==> config.mk <==
export PLATFORM = ihp-sg13g2
export DESIGN_NAME = pit_bus_master
export DESIGN_NICKNAME = d
export VERILOG_FILES = /design/src/rtl/pit_pkg.sv /design/src/rtl/pit_bus_cycle.sv /design/src/rtl/pit_bus_master.sv
export SDC_FILE = /design/constraint.sdc
export NUM_CORES = 1
export LEC_CHECK = 0
export ABC_AREA = 1
export BUFFER_PORTS_ARGS = -buffer_cell sg13g2_buf_1
export CORE_ASPECT_RATIO = 0.5
export CORE_MARGIN = 35
export CORE_UTILIZATION = 32
export DETAILED_ROUTE_END_ITERATION = 7
export PLACE_DENSITY = 0.51
export SLEW_MARGIN = 20
export SYNTH_ARGS = -nofsm -noshare
export SYNTH_HDL_FRONTEND = slang
export SYNTH_HIERARCHICAL = 1
export SYNTH_SLANG_ARGS = --single-unit
==> constraint.sdc <==
create_clock -name CLK -period 1.4 [get_ports CLK]
set_clock_uncertainty 0.15 [all_clocks]
set_input_delay 0.21 -clock CLK [delete_from_list [all_inputs] [get_ports CLK]]
set_output_delay 0.21 -clock CLK [all_outputs]
set_load 0.05 [all_outputs]
==> src/rtl/pit_pkg.sv <==
// Shared types, constants and access-sequencing helpers for the PIT bus master.
package pit_pkg;

    localparam int unsigned DATA_W  = 8;
    localparam int unsigned COUNT_W = 16;
    localparam int unsigned IDX_W   = 2;

    typedef enum logic [2:0] {
        IDLE,
        SETUP,
        STROBE,
        HOLD,
        GAP,
        FINISH
    } pit_state_e;

    // Control-word register address
    localparam logic [1:0] A_CTRL = 2'b11;

    // RW field codes
    localparam logic [1:0] RW_LATCH = 2'b00;
    localparam logic [1:0] RW_LSB   = 2'b01;
    localparam logic [1:0] RW_MSB   = 2'b10;
    localparam logic [1:0] RW_BOTH  = 2'b11;

    // Request captured at acceptance
    typedef struct packed {
        logic               op;
        logic [1:0]         sel;
        logic [1:0]         rw_mode;
        logic [2:0]         mode;
        logic               bcd;
        logic [COUNT_W-1:0] count;
    } pit_req_t;

    // One bus access derived from a request
    typedef struct packed {
        logic              write;
        logic [1:0]        addr;
        logic [DATA_W-1:0] data;
        logic              msb;
    } pit_acc_t;

    // Number of bus accesses a legal request needs
    function automatic logic [IDX_W-1:0] acc_total(input pit_req_t req);
        logic [IDX_W-1:0] n;
        if (req.op) begin
            n = (req.rw_mode == RW_BOTH) ? 2'd2 : 2'd1;
        end else if (req.rw_mode == RW_LATCH) begin
            n = 2'd1;
        end else begin
            n = (req.rw_mode == RW_BOTH) ? 2'd3 : 2'd2;
        end
        return n;
    endfunction

    // Describe access number idx of a request; writes lead with the control byte
    function automatic pit_acc_t acc_desc(input pit_req_t req, input logic [IDX_W-1:0] idx);
        pit_acc_t         acc;
        logic [IDX_W-1:0] j;
        acc     = '0;
        j       = req.op ? idx : idx - 2'd1;
        acc.msb = (req.rw_mode == RW_MSB) || ((req.rw_mode == RW_BOTH) && (j == 2'd1));
        if (!req.op && (idx == 2'd0)) begin
            acc.write = 1'b1;
            acc.addr  = A_CTRL;
            acc.data  = {req.sel, req.rw_mode, req.mode, req.bcd};
        end else begin
            acc.write = !req.op;
            acc.addr  = req.sel;
            acc.data  = req.op ? 8'h00 : (acc.msb ? req.count[15:8] : req.count[7:0]);
        end
        return acc;
    endfunction

endpackage

==> src/rtl/pit_bus_cycle.sv <==
// Single-access bus timing: strobe-length counter, registered bus pins, read capture.
module pit_bus_cycle
    import pit_pkg::*;
#(
    parameter int unsigned STROBE_CYCLES = 2
) (
    input  logic        clk,
    input  logic        rst_n,
    input  pit_state_e  state_q,
    input  pit_state_e  state_d,
    input  logic        acc_write,
    input  logic [1:0]  acc_addr,
    input  logic [7:0]  acc_data,
    input  logic [7:0]  d_in,
    output logic        cs,
    output logic        rd,
    output logic        wr,
    output logic        a1,
    output logic        a0,
    output logic [7:0]  d_out,
    output logic        d_oe,
    output logic [7:0]  rbyte,
    output logic        strobe_last_c
);

    localparam int unsigned CNT_W = 4;

    logic [CNT_W-1:0] strobe_cnt_q;
    logic             write_q;
    logic [1:0]       addr_q;
    logic             in_acc_c;
    logic             cur_write_c;

    assign strobe_last_c = (state_q == STROBE) &&
                           (strobe_cnt_q == CNT_W'(STROBE_CYCLES - 1));
    assign in_acc_c      = (state_d == SETUP) || (state_d == STROBE) || (state_d == HOLD);
    assign cur_write_c   = (state_d == SETUP) ? acc_write : write_q;
    assign a1            = addr_q[1];
    assign a0            = addr_q[0];

    // Count cycles spent in STROBE
    always_ff @(posedge clk or negedge rst_n) begin
        if (!rst_n) begin
            strobe_cnt_q <= '0;
        end else if ((state_q == STROBE) && !strobe_last_c) begin
            strobe_cnt_q <= strobe_cnt_q + CNT_W'(1);
        end else begin
            strobe_cnt_q <= '0;
        end
    end

    // Bus pins registered from the upcoming state; access fields latched on entry to SETUP
    always_ff @(posedge clk or negedge rst_n) begin
        if (!rst_n) begin
            cs      <= 1'b1;
            rd      <= 1'b1;
            wr      <= 1'b1;
            d_oe    <= 1'b0;
            d_out   <= '0;
            addr_q  <= '0;
            write_q <= 1'b0;
            rbyte   <= '0;
        end else begin
            cs   <= !in_acc_c;
            rd   <= !((state_d == STROBE) && !cur_write_c);
            wr   <= !((state_d == STROBE) && cur_write_c);
            d_oe <= in_acc_c && cur_write_c;
            if (state_d == SETUP) begin
                write_q <= acc_write;
                addr_q  <= acc_addr;
                d_out   <= acc_data;
            end else if (state_d == IDLE) begin
                addr_q <= 2'b00;
            end
            if (strobe_last_c && !write_q) begin
                rbyte <= d_in;
            end
        end
    end

endmodule

==> src/rtl/pit_bus_master.sv <==
// 8254-style PIT bus master: turns one request into control/count writes or count reads.
module pit_bus_master
    import pit_pkg::*;
#(
    parameter int unsigned STROBE_CYCLES = 2
) (
    input  logic        CLK,
    input  logic        RST_N,
    input  logic        start,
    input  logic        op,
    input  logic [1:0]  sel,
    input  logic [1:0]  rw_mode,
    input  logic [2:0]  mode,
    input  logic        bcd,
    input  logic [15:0] count,
    output logic        CS,
    output logic        RD,
    output logic        WR,
    output logic        A1,
    output logic        A0,
    output logic [7:0]  D_out,
    output logic        D_oe,
    input  logic [7:0]  D_in,
    output logic        busy,
    output logic        done,
    output logic        error,
    output logic [15:0] rd_data
);

    pit_state_e         state_q;
    pit_state_e         state_d;
    pit_req_t           req_q;
    pit_req_t           req_in_c;
    pit_acc_t           acc_c;
    logic [IDX_W-1:0]   idx_q;
    logic               accept_c;
    logic               illegal_c;
    logic               last_acc_c;
    logic               strobe_last_c;
    logic [7:0]         rbyte;
    logic [COUNT_W-1:0] rd_stage_q;
    logic [COUNT_W-1:0] rd_stage_c;
    logic               busy_d;
    logic               done_d;
    logic               error_d;

    assign req_in_c   = {op, sel, rw_mode, mode, bcd, count};
    assign accept_c   = (state_q == IDLE) && start;
    assign illegal_c  = (sel == 2'b11) || (op && (rw_mode == RW_LATCH));
    assign last_acc_c = (idx_q == (acc_total(req_q) - 2'd1));
    // In IDLE the first access is taken straight from the inputs being accepted
    assign acc_c      = (state_q == IDLE) ? acc_desc(req_in_c, 2'd0) : acc_desc(req_q, idx_q);

    // Next state and next values of the status outputs
    always_comb begin
        state_d = state_q;
        busy_d  = 1'b0;
        done_d  = 1'b0;
        error_d = 1'b0;
        case (state_q)
            IDLE:    if (start && !illegal_c) state_d = SETUP;
            SETUP:   state_d = STROBE;
            STROBE:  if (strobe_last_c) state_d = HOLD;
            HOLD:    state_d = last_acc_c ? FINISH : GAP;
            GAP:     state_d = SETUP;
            FINISH:  state_d = IDLE;
            default: state_d = IDLE;
        endcase
        busy_d  = (state_d == SETUP) || (state_d == STROBE) || (state_d == HOLD) || (state_d == GAP);
        done_d  = (state_d == FINISH);
        error_d = accept_c && illegal_c;
    end

    // Assemble read bytes; the byte not read stays zero
    always_comb begin
        rd_stage_c = rd_stage_q;
        if (accept_c) begin
            rd_stage_c = '0;
        end else if ((state_q == HOLD) && req_q.op) begin
            if (acc_c.msb) begin
                rd_stage_c[15:8] = rbyte;
            end else begin
                rd_stage_c[7:0] = rbyte;
            end
        end
    end

    // State register
    always_ff @(posedge CLK or negedge RST_N) begin
        if (!RST_N) begin
            state_q <= IDLE;
        end else begin
            state_q <= state_d;
        end
    end

    // Request capture and access index
    always_ff @(posedge CLK or negedge RST_N) begin
        if (!RST_N) begin
            req_q      <= '0;
            idx_q      <= '0;
            rd_stage_q <= '0;
        end else begin
            if (accept_c) begin
                req_q <= req_in_c;
                idx_q <= '0;
            end else if ((state_q == HOLD) && !last_acc_c) begin
                idx_q <= idx_q + 2'd1;
            end
            rd_stage_q <= rd_stage_c;
        end
    end

    // Registered status outputs; rd_data only moves when a read completes
    always_ff @(posedge CLK or negedge RST_N) begin
        if (!RST_N) begin
            busy    <= 1'b0;
            done    <= 1'b0;
            error   <= 1'b0;
            rd_data <= '0;
        end else begin
            busy  <= busy_d;
            done  <= done_d;
            error <= error_d;
            if ((state_q == HOLD) && last_acc_c && req_q.op) begin
                rd_data <= rd_stage_c;
            end
        end
    end

    pit_bus_cycle #(
        .STROBE_CYCLES(STROBE_CYCLES)
    ) u_bus_cycle (
        .clk           (CLK),
        .rst_n         (RST_N),
        .state_q       (state_q),
        .state_d       (state_d),
        .acc_write     (acc_c.write),
        .acc_addr      (acc_c.addr),
        .acc_data      (acc_c.data),
        .d_in          (D_in),
        .cs            (CS),
        .rd            (RD),
        .wr            (WR),
        .a1            (A1),
        .a0            (A0),
        .d_out         (D_out),
        .d_oe          (D_oe),
        .rbyte         (rbyte),
        .strobe_last_c (strobe_last_c)
    );

endmodule

# Yosys cells after proc, flatten, opt, wreduce, memory -nomap -nowiden
# Index checks and enable logic that the tools add are counted.
dict set report totals {
  word_cells 109
  reg_bits 92
  inputBits 36
}
dict set report op_classes {
  n_reduce_logical 40
  addsub 4
  muxes 25
  n_eq_ne 18
}
# operator count
set op_table {}
lappend op_table {{two-way mux 16 bit} 2}
lappend op_table {{two-way mux 8 bit} 4}
lappend op_table {{two-way mux 11 bit} 2}
lappend op_table {{two-way mux 2 bit} 9}
lappend op_table {{logical AND 1 bit} 17}
lappend op_table {{case mux 3 bit (5 select lines)} 1}
lappend op_table {{== test 3 x 2 -> 1 bit (second input constant)} 4}
lappend op_table {{two-way mux 12 bit} 1}
lappend op_table {{== test 2 bit (second input constant)} 5}
lappend op_table {{zero test 1 bit} 10}
lappend op_table {{== test 3 bit (second input constant)} 3}
lappend op_table {{== test 3 x 1 -> 1 bit (second input constant)} 2}
lappend op_table {{zero test 2 bit} 3}
lappend op_table {{zero test 3 bit} 2}
lappend op_table {{logical OR 1 bit} 6}
lappend op_table {{two-way mux 3 bit} 2}
lappend op_table {{adder 4 x 1 -> 4 bit (second input constant)} 1}
lappend op_table {{== test 2 x 1 -> 1 bit (second input constant)} 2}
lappend op_table {{== test 4 x 1 -> 1 bit (second input constant)} 1}
lappend op_table {{two-way mux 4 bit} 1}
lappend op_table {{nonzero test 2 bit} 2}
lappend op_table {{subtractor 2 x 1 -> 2 bit (second input constant)} 2}
lappend op_table {{two-way mux 1 bit} 3}
lappend op_table {{adder 2 x 1 -> 2 bit (second input constant)} 1}
lappend op_table {{== test 2 bit} 1}

# Longest topological paths before layout
# Gate-level depths: netlist of run 1.
dict set report logic_depth {
  depth_word 13
  mapped_depth 13
  ltp_nobuf 12
}

# Modules after synthesis
# The synthesis of run 1 kept the hierarchy.
# mod area_each_um2 cells_per_inst seq_area_each_um2 n_inst
set modules_own_cells {}
lappend modules_own_cells {pit_bus_master 5793.3 362 3184.3 1}
lappend modules_own_cells {pit_bus_cycle 2084.7 112 1322.7 1}

# Worst setup path after synthesis of run 1
# No wires, ideal clock.
dict set report synth_path {
  kind {flip-flop to flip-flop}
  startpoint {register u_bus_cycle.strobe_cnt_q[0]}
  endpoint {register u_bus_cycle.d_oe}
  setup_time_ps 121
  stages_incl_launch_ff 13
  required_ps 1129
  path_slack_ps 5
  arrival_ps 1124
  cell_sequence {dfrbpq_1 -> inv_4 -> nor2_2 -> nand2_2 -> nor2_2 -> nand3_1 -> o21ai_1 -> a21oi_1 -> nand2_1 -> nand2_2 -> buf_4 -> o21ai_1 -> nor2b_1}
}
dict set report synth_via {
  elab_chain_cells 8
  elab_cells_between_ends 11
}
# item line_no
set synth_lines {}
lappend synth_lines {{from (decl)} pit_bus_cycle.sv:28} ;# logic [CNT_W-1:0] strobe_cnt_q;
lappend synth_lines {{from (signal assigned)} pit_bus_cycle.sv:46} ;# strobe_cnt_q <= strobe_cnt_q + CNT_W'(1);
lappend synth_lines {{== test 4 x 1 -> 1 bit (*)} pit_bus_cycle.sv:35} ;# (strobe_cnt_q == CNT_W'(STROBE_CYCLES - 1));
lappend synth_lines {{logical AND 1 bit (*)} pit_bus_cycle.sv:34} ;# assign strobe_last_c = (state_q == STROBE) &&
lappend synth_lines {{named net strobe_last_c} pit_bus_master.sv:39} ;# logic strobe_last_c;
lappend synth_lines {{two-way mux 3 bit (*)} pit_bus_master.sv:63} ;# STROBE: if (strobe_last_c) state_d = HOLD;
lappend synth_lines {{case mux 3 bit (5 select lines) (*)} pit_bus_master.sv:60} ;# case (state_q)
lappend synth_lines {{named net state_d[0]} pit_bus_master.sv:31} ;# pit_state_e state_d;
lappend synth_lines {{== test 3 x 1 -> 1 bit or == test 3 x 2 -> 1 bit (tied branches)} {pit_bus_cycle.sv:36, pit_bus_cycle.sv:37}}
lappend synth_lines {{logical OR 1 bit (2 in series)} pit_bus_cycle.sv:36} ;# assign in_acc_c = (state_d == SETUP) || (state_d == STROBE) || (state_d == HOLD);
lappend synth_lines {{logical AND 1 bit (*)} pit_bus_cycle.sv:67} ;# d_oe <= in_acc_c && cur_write_c;
lappend synth_lines {{to (signal assigned)} pit_bus_cycle.sv:67}
lappend synth_lines {{to (decl)} pit_bus_cycle.sv:21} ;# output logic d_oe,
# Mark *: on every way through the listed nets, which the timed path passes. The rest lies on a longest branch.
# A chain may end at the register's enable or synchronous reset.

# Worst setup path after layout of run 1
dict set report layout_path {
  startpoint {register req_q[24] (netlist name)}
  endpoint {register rd_data[8]}
}
dict set report layout_via {
  elab_chain_cells 8
  elab_cells_between_ends 14
}
# item line_no
set layout_lines {}
lappend layout_lines {{from (decl)} pit_bus_master.sv:32} ;# pit_req_t req_q;
lappend layout_lines {{from (signal assigned)} pit_bus_master.sv:105} ;# req_q <= req_in_c;
lappend layout_lines {{two-way mux 2 bit} pit_pkg.sv:62} ;# j = req.op ? idx : idx - 2'd1;
lappend layout_lines {{== test 2 x 1 -> 1 bit} pit_pkg.sv:63} ;# acc.msb = (req.rw_mode == RW_MSB) || ((req.rw_mode == RW_BOTH) && (j == 2'd1));
lappend layout_lines {{logical AND 1 bit} pit_pkg.sv:63}
lappend layout_lines {{logical OR 1 bit} pit_pkg.sv:63}
lappend layout_lines {{two-way mux 12 bit} pit_bus_master.sv:52} ;# assign acc_c = (state_q == IDLE) ? acc_desc(req_in_c, 2'd0) : acc_desc(req_q, idx_q);
lappend layout_lines {{two-way mux 8 bit} pit_bus_master.sv:80} ;# if (acc_c.msb) begin
lappend layout_lines {{two-way mux 16 bit} pit_bus_master.sv:79} ;# end else if ((state_q == HOLD) && req_q.op) begin
lappend layout_lines {{two-way mux 16 bit} pit_bus_master.sv:77} ;# if (accept_c) begin
lappend layout_lines {{to (signal assigned)} pit_bus_master.sv:126} ;# rd_data <= rd_stage_c;
lappend layout_lines {{to (decl)} pit_bus_master.sv:27} ;# output logic [15:0] rd_data
# Parallel ways exist; a longest one is shown, timed or not.

==> results.toml, run 1 <==
[logic_synthesis]
ys_types = 27
synth_comb_area_leader = "simple AND/OR/NAND/NOR gates"
synth_compound_area_share_pct = 6.86
syn_inst = 474
syn-num-nets = 510
synth_warnings = 4
ys_seq_area_share_pct = 57.2
syn_area_um2 = 7880
synthSimpleGateAreaFrac_pct = 23.7
syn-mean-instance-area_um2 = 16.6
synthXorXnorAreaFrac_pct = 0.553
muxShareOfSynthArea_pct = 5.07
synth_seq_cells = 92

[pwr]
p_sw_share_pct = 28.8
p_int_mw = 8.29
p_clk_share_pct = 21.6
ir_worst_vdd_mv = 8.90
p_sw_mw = 3.36
p_leak_nw = 874
power_mw = 11.6
power_density_nw_per_um2 = 1080
combPwrFrac_pct = 32.1
p_seq_share_pct = 46.3

[global_route]
use_metal2_pct = 10.6
grt_pass1_wl_um = 25100
antenna_found_initial = 0
first_global_vias = 3799
overflow = 0
grtUsageTotal_pct = 4.07
busiest_layer = "Metal2"
metal4_usage_pct = 0
grt_max_degree = 17
grt_util_metal3_pct = 6.07

[clock_tree]
cts_tree = "done"
path_clk_slew_ns = 0.03
numCtsBuffers = 17
h-tree-depth = 4
cts-root-buf = "buf_8"
insertion_delay_ns = 0.29
cts.path.max_buffers = 2
cts_sinks = 92

[drt]
dr_wl_metal3_um = 6400
wl_metal4_um = 210
wl_um = 16400
ant_nets = 0
firstDrtPassIters = 4
routed-via-count = 3624
wire_per_inst_um = 24.5
drt_iter0_drc = 151
vias_per_cell = 5.39
wirelength_metal2_um = 9820
drc = 0

[cells_and_area]
final_common_cell = "buf_1"
syn2layout_area_growth_pct = 37.0
multi_input_comb_area_um2 = 2960
register_area_um2 = 4520
final_nets = 706
diodes = 0
fillCellCount = 1388
postLayoutCoreUtil_pct = 46.0
final_cell_area_um2 = 10800
mostFrequentLayoutCells = "123 x buf_1, 83 x dfrbpq_1, 81 x nand2_1"
layout-drive-gt1-share_pct = 17.3

[worst_setup_path]
slowest_stage = "dfrbpq_2"
cp_top_family = "simple AND/OR/NAND/NOR gates"
cp_max_fo = 8
cp.depth = 10
endpoint_kind = "flop"
cp.arrival_ns = 1.39
startpoint = "req_q[24]"
endpoint = "rd_data[8]"
reg2reg_depth = 10
r2r_slack_ns = 0.03
critPathLaunchType = "flop"
critPathRequiredTime_ns = 1.42
path_cells = "buf_8, nor2_2, nor2_2, nor3_2, nand3_1, nor2_2, buf_8, buf_8, nand3_1, nand2_1"
crit_type = "flop to flop"
rr_endpoint = "rd_data[8]"
crit_buf_inv = 3
critical-path-max-stage-delay_ns = 0.22
timing.rr.start = "req_q[24]"

[timing]
fin_crit_sh_pct = 97.8
hold_viol = 0
fin_crit_ns = 1.37
rsz0062_at_grt = "yes"
holdWs_ns = 0.00662
drv_slew = 0
drv_fanout = 1
setup_violations = 0
max_freq_ghz = 0.730
slew_headroom_pct = 90.4
worst_pin_slew_ns = 0.241
setup_slack_ns = 0.0308

[flow_run]
timing.max_cap.violations = 0

[placement]
dp_hpwl_um = 12900
io_buffers = 68
gp_congestion = 0.487
dp_slack_ns = -0.0410
dpl-instance-area_um2 = 9090

[floorplan]
rows = 28
die_x_um = 292
start_util_pct = 33.6
core_area_um2 = 23500
dieArea_um2 = 52800
io_pins = 69
tap_cells = 0
floorplan.die.height_um = 181

[outcome]
violations = "fanout limit"
status = "finished, violations left"

[min_path]
hold_path.class = "input pin to flop"
-- synth_stat cells --
library cell | n | share of area [%]
nand2_1 | 98 | 9.0
dfrbpq_1 | 92 | 57
inv_1 | 54 | 3.7
nand3_1 | 53 | 6.1
o21ai_1 | 29 | 3.3
a21oi_1 | 27 | 3.1
mux2_1 | 22 | 5.1
nand2b_1 | 20 | 2.3
nor2_1 | 20 | 1.8
and2_1 | 9 | 1.0
nand2_2 | 8 | 1.1
buf_1 | 7 | 0.64
nor2_2 | 7 | 0.97
nor3_1 | 5 | 0.58
inv_4 | 4 | 0.55
a22oi_1 | 3 | 0.41
buf_4 | 3 | 0.55
buf_8 | 3 | 0.90
xnor2_1 | 2 | 0.37
buf_2 | 1 | 0.12
inv_2 | 1 | 0.092
nand3b_1 | 1 | 0.16
nand4_1 | 1 | 0.14
nor2b_1 | 1 | 0.12
nor3_2 | 1 | 0.21
nor4_1 | 1 | 0.14
xor2_1 | 1 | 0.18
-- worst min-delay path, delay by kind of cell --
family,cells,cell delay (ns)
buffers and inverters,2,0.14
AO/OA/AOI/OAI,1,0.07
-- registers in the layout, indices dropped and copies added, names as in the netlist --
signal,count
u_bus_cycle/rd,1
state_q,3
busy,1
u_bus_cycle/wr,1
rd_data,16
req_q,25
rd_stage_q,16
done,1
u_bus_cycle/write_q,1
u_bus_cycle/cs,1
u_bus_cycle/d_oe,1
u_bus_cycle/rbyte,8
error,1
idx_q,2
u_bus_cycle/d_out,8
u_bus_cycle/addr_q,2
u_bus_cycle/strobe_cnt_q,4
-- routing by layer --
layer	vias up	part of all wire [%]
Metal1	2002	-
Metal2	1574	60
Metal3	48	39
Metal4	0	1.3
Metal5	-	0
-- cells by family (layout without fill, tap and decap cells) --
group,count (synthesis),in the layout
simple gates,225,225
flops,92,92
buf+inv,73,271
compound gates,59,59
mux,22,22
xor+xnor,3,3
-- final cells by class --
type	count	share of cell area (%)
multi-input cells	309	27.4
clock buffers	17	6.94
flip-flops and latches	92	41.9
repair buffers	191	20.1
inverters	59	3.40
clock inverters	4	0.202
-- worst min path at each step --
stage                   startpoint             end  slack (ns)  cells past startpoint
2_1_floorplan  u_bus_cycle/write_q  u_bus_cycle/rd        0.10                      1
3_3_place_gp   u_bus_cycle/write_q  u_bus_cycle/rd        0.12                      1
3_5_place_dp   u_bus_cycle/write_q  u_bus_cycle/rd        0.12                      1
4_1_cts                     sel[0]       req_q[22]       0.001                      3
5_1_grt                 rw_mode[0]       req_q[20]      0.0008                      3
6_report                rw_mode[0]       req_q[20]       0.007                      3
-- repair_timing --
item | in CTS | in global routing
setup buffers | 2 | 13
endpoints found under the hold margin | 30 | 0
pin swaps | 2 | 33
endpoints found under the setup margin | 9 | 53
resized for setup | 3 | 61
hold buffers | 30 | 0
-- power by group through the flow --
stage          registers, mW  logic, mW  clock network, mW
4_1_cts                 5.37       3.58               2.56
2_1_floorplan           5.90       1.82                  0
5_1_grt                 5.48       4.10               2.66
6_report                5.39       3.74               2.51
3_5_place_dp            5.40       3.51                  0
3_3_place_gp            5.38       3.48                  0
-- metrics by stage --
stage / TNS [ns] / std cells
2_1_floorplan: 0 / 474
3_3_place_gp: -0.0180 / 607
3_5_place_dp: -0.125 / 607
4_1_cts: 0 / 660
5_1_grt: -0.855 / 672
6_report: 0 / 672
(Power assumes the default switching activity.)
==> inputs of run 2 (changes only) <==
--- a/config.mk
+++ b/config.mk
@@ -9,9 +9,10 @@
 export BUFFER_PORTS_ARGS = -buffer_cell sg13g2_buf_1
 export CORE_ASPECT_RATIO = 0.5
 export CORE_MARGIN = 35
-export CORE_UTILIZATION = 32
+export CORE_UTILIZATION = 51
 export DETAILED_ROUTE_END_ITERATION = 7
-export PLACE_DENSITY = 0.51
+export PLACE_DENSITY = 0.76
+export SKIP_LAST_GASP = 1
 export SLEW_MARGIN = 20
 export SYNTH_ARGS = -nofsm -noshare
 export SYNTH_HDL_FRONTEND = slang
==> results.toml, run 2 (same netlist as run 1, synthesis figures left out) <==
[min_path]
holdPathStages = 3
hp-start = "sel[0]"
hold_path.class = "input pin to flop"

[worst_setup_path]
reg2reg_depth = 10
cp.arrival_ns = 1.46
slowest_stage = "dfrbpq_2"
critPathRequiredTime_ns = 1.43
startpoint = "req_q[21]"
crit_type = "flop to flop"
cp_top_family = "simple AND/OR/NAND/NOR gates"
crit_buf_inv = 2
path_cells = "nand2_2, nor2_2, nor2_1, nor3_2, nand3_1, nor2_2, buf_8, buf_16, nand3_1, nand2_1"
endpoint_kind = "flop"
critical-path-max-stage-delay_ns = 0.22
critPathLaunchType = "flop"
cp.depth = 10
timing.rr.start = "req_q[21]"
cp_max_fo = 7

[pwr]
p_seq_share_pct = 47.0
p_int_mw = 8.16
p_sw_share_pct = 29.2
p_clk_share_pct = 21.7
power_density_nw_per_um2 = 1110
p_leak_nw = 350
combPwrFrac_pct = 31.3
ir_worst_vdd_mv = 18.8
p_sw_mw = 3.36

[cells_and_area]
largest_register_ffs = 25
top_register = "req_q"
reg_top3 = "req_q: 25 flops, rd_data: 16 flops, rd_stage_q: 16 flops"
final_nets = 698
syn2layout_area_growth_pct = 32.0
final_common_cell = "buf_1"
diodes = 0
postLayoutCoreUtil_pct = 71.2
fillCellCount = 652
layout-drive-gt1-share_pct = 12.3
mostFrequentLayoutCells = "126 x buf_1, 94 x nand2_1, 86 x dfrbpq_1"

[global_route]
overflow = 0
grt_max_degree = 17
grt_pass1_wl_um = 24900
antenna_found_initial = 0
first_global_vias = 3742
grtUsageTotal_pct = 5.56

[floorplan]
floorplan.die.height_um = 158
dieArea_um2 = 38800
start_util_pct = 53.9
rows = 22
io_pins = 69
die_x_um = 246
core_area_um2 = 14600
tap_cells = 0

[drt]
wire_per_inst_um = 25.1
wl_um = 16700
drt_iter0_drc = 260
routed-via-count = 3733
vias_per_cell = 5.62
firstDrtPassIters = 5
ant_nets = 0
drc = 0

[clock_tree]
cts_sinks = 92
cts-root-buf = "buf_8"
cts_tree = "done"
path_clk_slew_ns = 0.03
h-tree-depth = 4
numCtsBuffers = 17
insertion_delay_ns = 0.30
cts.path.max_buffers = 2

[flow_run]
timing.max_cap.violations = 0

[outcome]
status = "finished, violations left"
violations = "fanout limit, setup timing"

[timing]
fin_crit_sh_pct = 102
setup_violations = 23
slew_headroom_pct = 90.0
drv_fanout = 1
max_freq_ghz = 0.698
fin_crit_ns = 1.43
tns_ns = -0.446
hold_viol = 0
rsz0062_at_grt = "yes"
setup_slack_ns = -0.0335
worst_pin_slew_ns = 0.252
drv_slew = 0

[placement]
dp_hpwl_um = 12500
gp_congestion = 0.505
io_buffers = 68
## run 2: final timing paths
check / end / slack [ns]
setup / recovery: rd_data[2] / -0.03
hold / removal: req_q[22] / 0.03
setup reg to reg: rd_data[2] / -0.03
hold reg to reg: u_bus_cycle/rd / 0.14
max in group asynchronous: req_q[23] / 0.65
min in group asynchronous: u_bus_cycle/rbyte[2] / 0.07
## run 2: metal layers
layer | vias up | global-route usage (%) | routed length [µm]
Metal3 | 70 | 8.17 | 6500
Metal5 | - | 0 | 32
Metal4 | 5 | 0 | 407
Metal1 | 1975 | - | -
Metal2 | 1683 | 14.9 | 9720
## run 2: repair_timing
item | in CTS | in global routing
setup buffers | 5 | 13
hold buffers | 32 | 0
pin swaps | 3 | 17
hold endpoints to repair | 32 | 0
endpoints found under the setup margin | 20 | 58
gates resized for setup | 11 | 24
## run 2: cell type report
type	instances	area, µm²	area share [%]
multi-input cells	309	2880	27.7
repair buffers	183	1870	18.0
inverters	59	365	3.51
clock inverters	4	21.8	0.209
flip-flops and latches	92	4520	43.5
clock buffers	17	749	7.21
## run 2: power by group through the flow
stage          Clock, mW  Combinational, mW  Sequential, mW
4_1_cts             2.54               3.46            5.42
3_3_place_gp           0               3.29            5.40
6_report            2.50               3.61            5.42
3_5_place_dp           0               3.36            5.42
5_1_grt             2.64               3.94            5.50
2_1_floorplan          0               1.82            5.90
## run 2: tightest hold or removal path: cells and delay by family
| family | cells | cell delay [ns] |
|---|---|---|
| buf+inv | 2 | 0.14 |
| compound gates | 1 | 0.08 |
## run 2: through the flow
stage | std cells | setup slack (ns) | hold WS (ns) | power, mW | cell area, µm²
after global placement | 598 | 0.00528 | 0.118 | 8.69 | 8850
after floorplan | 474 | 0.00498 | 0.101 | 7.72 | 7880
after detailed placement | 598 | -0.0727 | 0.125 | 8.78 | 8850
after global routing | 664 | -0.119 | 0.0370 | 12.1 | 10400
after CTS | 656 | -0.0251 | 0.0180 | 11.4 | 10200
final | 664 | -0.0335 | 0.0269 | 11.5 | 10400
==> inputs of run 3 (changes only) <==
--- a/config.mk
+++ b/config.mk
@@ -5,13 +5,12 @@
 export SDC_FILE = /design/constraint.sdc
 export NUM_CORES = 1
 export LEC_CHECK = 0
-export ABC_AREA = 1
 export BUFFER_PORTS_ARGS = -buffer_cell sg13g2_buf_1
 export CORE_ASPECT_RATIO = 0.5
 export CORE_MARGIN = 35
 export CORE_UTILIZATION = 51
 export DETAILED_ROUTE_END_ITERATION = 7
-export PLACE_DENSITY = 0.76
+export PLACE_DENSITY = 0.77
 export SKIP_LAST_GASP = 1
 export SLEW_MARGIN = 20
 export SYNTH_ARGS = -nofsm -noshare
==> results.toml, run 3 <==
[drt]
firstDrtPassIters = 4
drc = 0
ant_nets = 0
wire_per_inst_um = 27.4
wl_um = 14600
drt_iter0_drc = 133
routed-via-count = 3065
vias_per_cell = 5.76

[logic_synthesis]
synthXorXnorAreaFrac_pct = 0.943
ys_types = 31
synth_area_leader_cell = "dfrbpq_1"
synth-main-ff-cell = "dfrbpq_1"
synth_compound_area_share_pct = 6.62
synthTopCellsByCount = "92 x dfrbpq_1, 82 x mux2_1, 19 x inv_1"
synth.top_cells.by_area = "dfrbpq_1 59%, mux2_1 19%, o21ai_1 2.0%, a22oi_1 1.6%, and2_1 1.5%"
synth_seq_cells = 92
synth_top_area_share_pct = 58.6
syn-mean-instance-area_um2 = 22.0
muxShareOfSynthArea_pct = 19.3
synthSimpleGateAreaFrac_pct = 10.3
ys_seq_area_share_pct = 58.6
synth_comb_area_leader = "multiplexers"
syn_inst = 350
synth.most_common_cell = "dfrbpq_1"
syn-num-nets = 386
syn_area_um2 = 7690
synth_warnings = 4

[cells_and_area]
final_nets = 566
diodes = 0
syn2layout_area_growth_pct = 29.9
fillCellCount = 610
final_common_cell = "buf_1"
register_area_um2 = 4510
layout-drive-gt1-share_pct = 11.1
top_register = "req_q"
multi_input_comb_area_um2 = 2880
largest_register_ffs = 25
reg_top3 = "req_q: 25 flops, rd_data: 16 flops, rd_stage_q: 16 flops"
layoutNonFillerInstCount = 532
mostFrequentLayoutCells = "124 x buf_1, 89 x dfrbpq_1, 82 x mux2_1"

[global_route]
antenna_found_initial = 0
grtUsageTotal_pct = 5.14
grt_pass1_wl_um = 22100
first_global_vias = 3288
grt_max_degree = 17
overflow = 0

[clock_tree]
cts_tree = "done"
cts-root-buf = "buf_8"
path_clk_slew_ns = 0.03
insertion_delay_ns = 0.30
cts.path.max_buffers = 2
numCtsBuffers = 17
cts_sinks = 92
h-tree-depth = 4

[pwr]
p_seq_share_pct = 47.1
p_leak_nw = 364
combPwrFrac_pct = 31.1
power_density_nw_per_um2 = 1140
p_int_mw = 8.47
p_clk_share_pct = 21.8
power_mw = 11.4
p_sw_mw = 2.91
ir_worst_vdd_mv = 13.1
p_sw_share_pct = 25.6

[worst_setup_path]
endpoint_kind = "flop"
critPathLaunchType = "flop"
crit_type = "flop to flop"
timing.rr.start = "req_q[20]"
startpoint = "req_q[20]"
critPathRequiredTime_ns = 1.42
cp_max_fo = 8
cp.arrival_ns = 1.47

[placement]
dpl.cell_count = 473
gp_congestion = 0.514
dp_slack_ns = -0.0562
io_buffers = 68
dp_hpwl_um = 11000

[min_path]
hold_path.class = "input pin to flop"
hp-start = "sel[0]"

[timing]
slew_headroom_pct = 90.1
fin_crit_ns = 1.45
fin_crit_sh_pct = 104
max_freq_ghz = 0.689
setup_slack_ns = -0.0511
rsz0062_at_grt = "yes"
worst_pin_slew_ns = 0.248
setup_violations = 14
drv_slew = 0
hold_viol = 0
drv_fanout = 1

[outcome]
violations = "fanout limit, setup timing"
status = "finished, violations left"

[floorplan]
tap_cells = 0
io_pins = 69
rows = 22
dieArea_um2 = 38200
core_area_um2 = 14400
start_util_pct = 53.4
floorplan.die.height_um = 157
die_x_um = 244

[flow_run]
timing.max_cap.violations = 0
==> run 3: power by group through the flow <==
stage / combinational, mW / clock [mW] / sequential [mW]
finish: 3.54 / 2.48 / 5.36
global route: 3.82 / 2.61 / 5.43
CTS: 3.46 / 2.52 / 5.37
detailed placement: 3.32 / 0 / 5.38
global placement: 3.26 / 0 / 5.35
floorplan: 2.15 / 0 / 5.67
==> run 3: cell families after synthesis <==
family / count (synthesis)
xor gates and xnor gates: 5
muxes: 82
DFF: 92
AOI/OAI and AO/OA: 48
buffers and inverters: 36
and+or+nand+nor: 87
==> run 3: metal layers <==
| layer | GRT usage (%) | vias to the layer above | share of wire, % | routed length [µm] |
|---|---|---|---|---|
| Metal1 | - | 1656 | - | - |
| Metal2 | 13.1 | 1366 | 57 | 8280 |
| Metal3 | 8.06 | 43 | 41 | 6050 |
| Metal4 | 0 | 0 | 1.7 | 254 |
| Metal5 | 0 | - | 0 | 0 |
==> run 3: final cells by class <==
cell class              instances  area share (%)
repair buffers                178            17.3
clock buffers                  17            7.50
clock inverters                 4           0.218
flip-flops and latches         92            45.2
multi-input cells             222            28.8
inverters                      19            1.05
==> run 3: path summary, 6_finish.rpt <==
check,endpoint,slack (ns),cells after the start
setup / recovery,u_bus_cycle/d_out[0],-0.05,9
hold / removal,req_q[22],0.09,3
setup reg to reg,u_bus_cycle/d_out[0],-0.05,9
hold reg to reg,u_bus_cycle/rd,0.13,1
max in group asynchronous,rd_data[1],0.65,3
min in group asynchronous,rd_stage_q[8],0.18,2
==> run 3: critical path, cell delays in order (launching register included) <==
cell and delay [ns]:
dfrbpq_2 0.20, xnor2_1 0.10, mux2_1 0.13, a221oi_1 0.18, nor2_1 0.06, o21ai_1 0.09
buf_2 0.12, nand2_2 0.07, buf_8 0.10, mux2_1 0.14
==> run 3: repair_timing <==
item / 4_1_cts / 5_1_grt
setup endpoints to repair: 21 / 34
setup buffers: 5 / 4
hold buffers: 29 / 0
endpoints found under the hold margin: 30 / 0
resized for setup: 9 / 9
pin swaps: 4 / 7
==> run 3: metrics by stage <==
step | hold slack [ns] | util (%) | TNS [ns] | cell area, µm²
final | 0.0854 | 69.3 | -0.510 | 9990
after detailed placement | 0.124 | 59.6 | -0.650 | 8590
after floorplan | 0.101 | - | -1.76 | 7710
after global placement | 0.133 | 59.6 | -0.390 | 8590
after global routing | 0.0846 | 69.3 | -2.94 | 9990
after CTS | 0.0675 | 68.8 | -0.259 | 9910
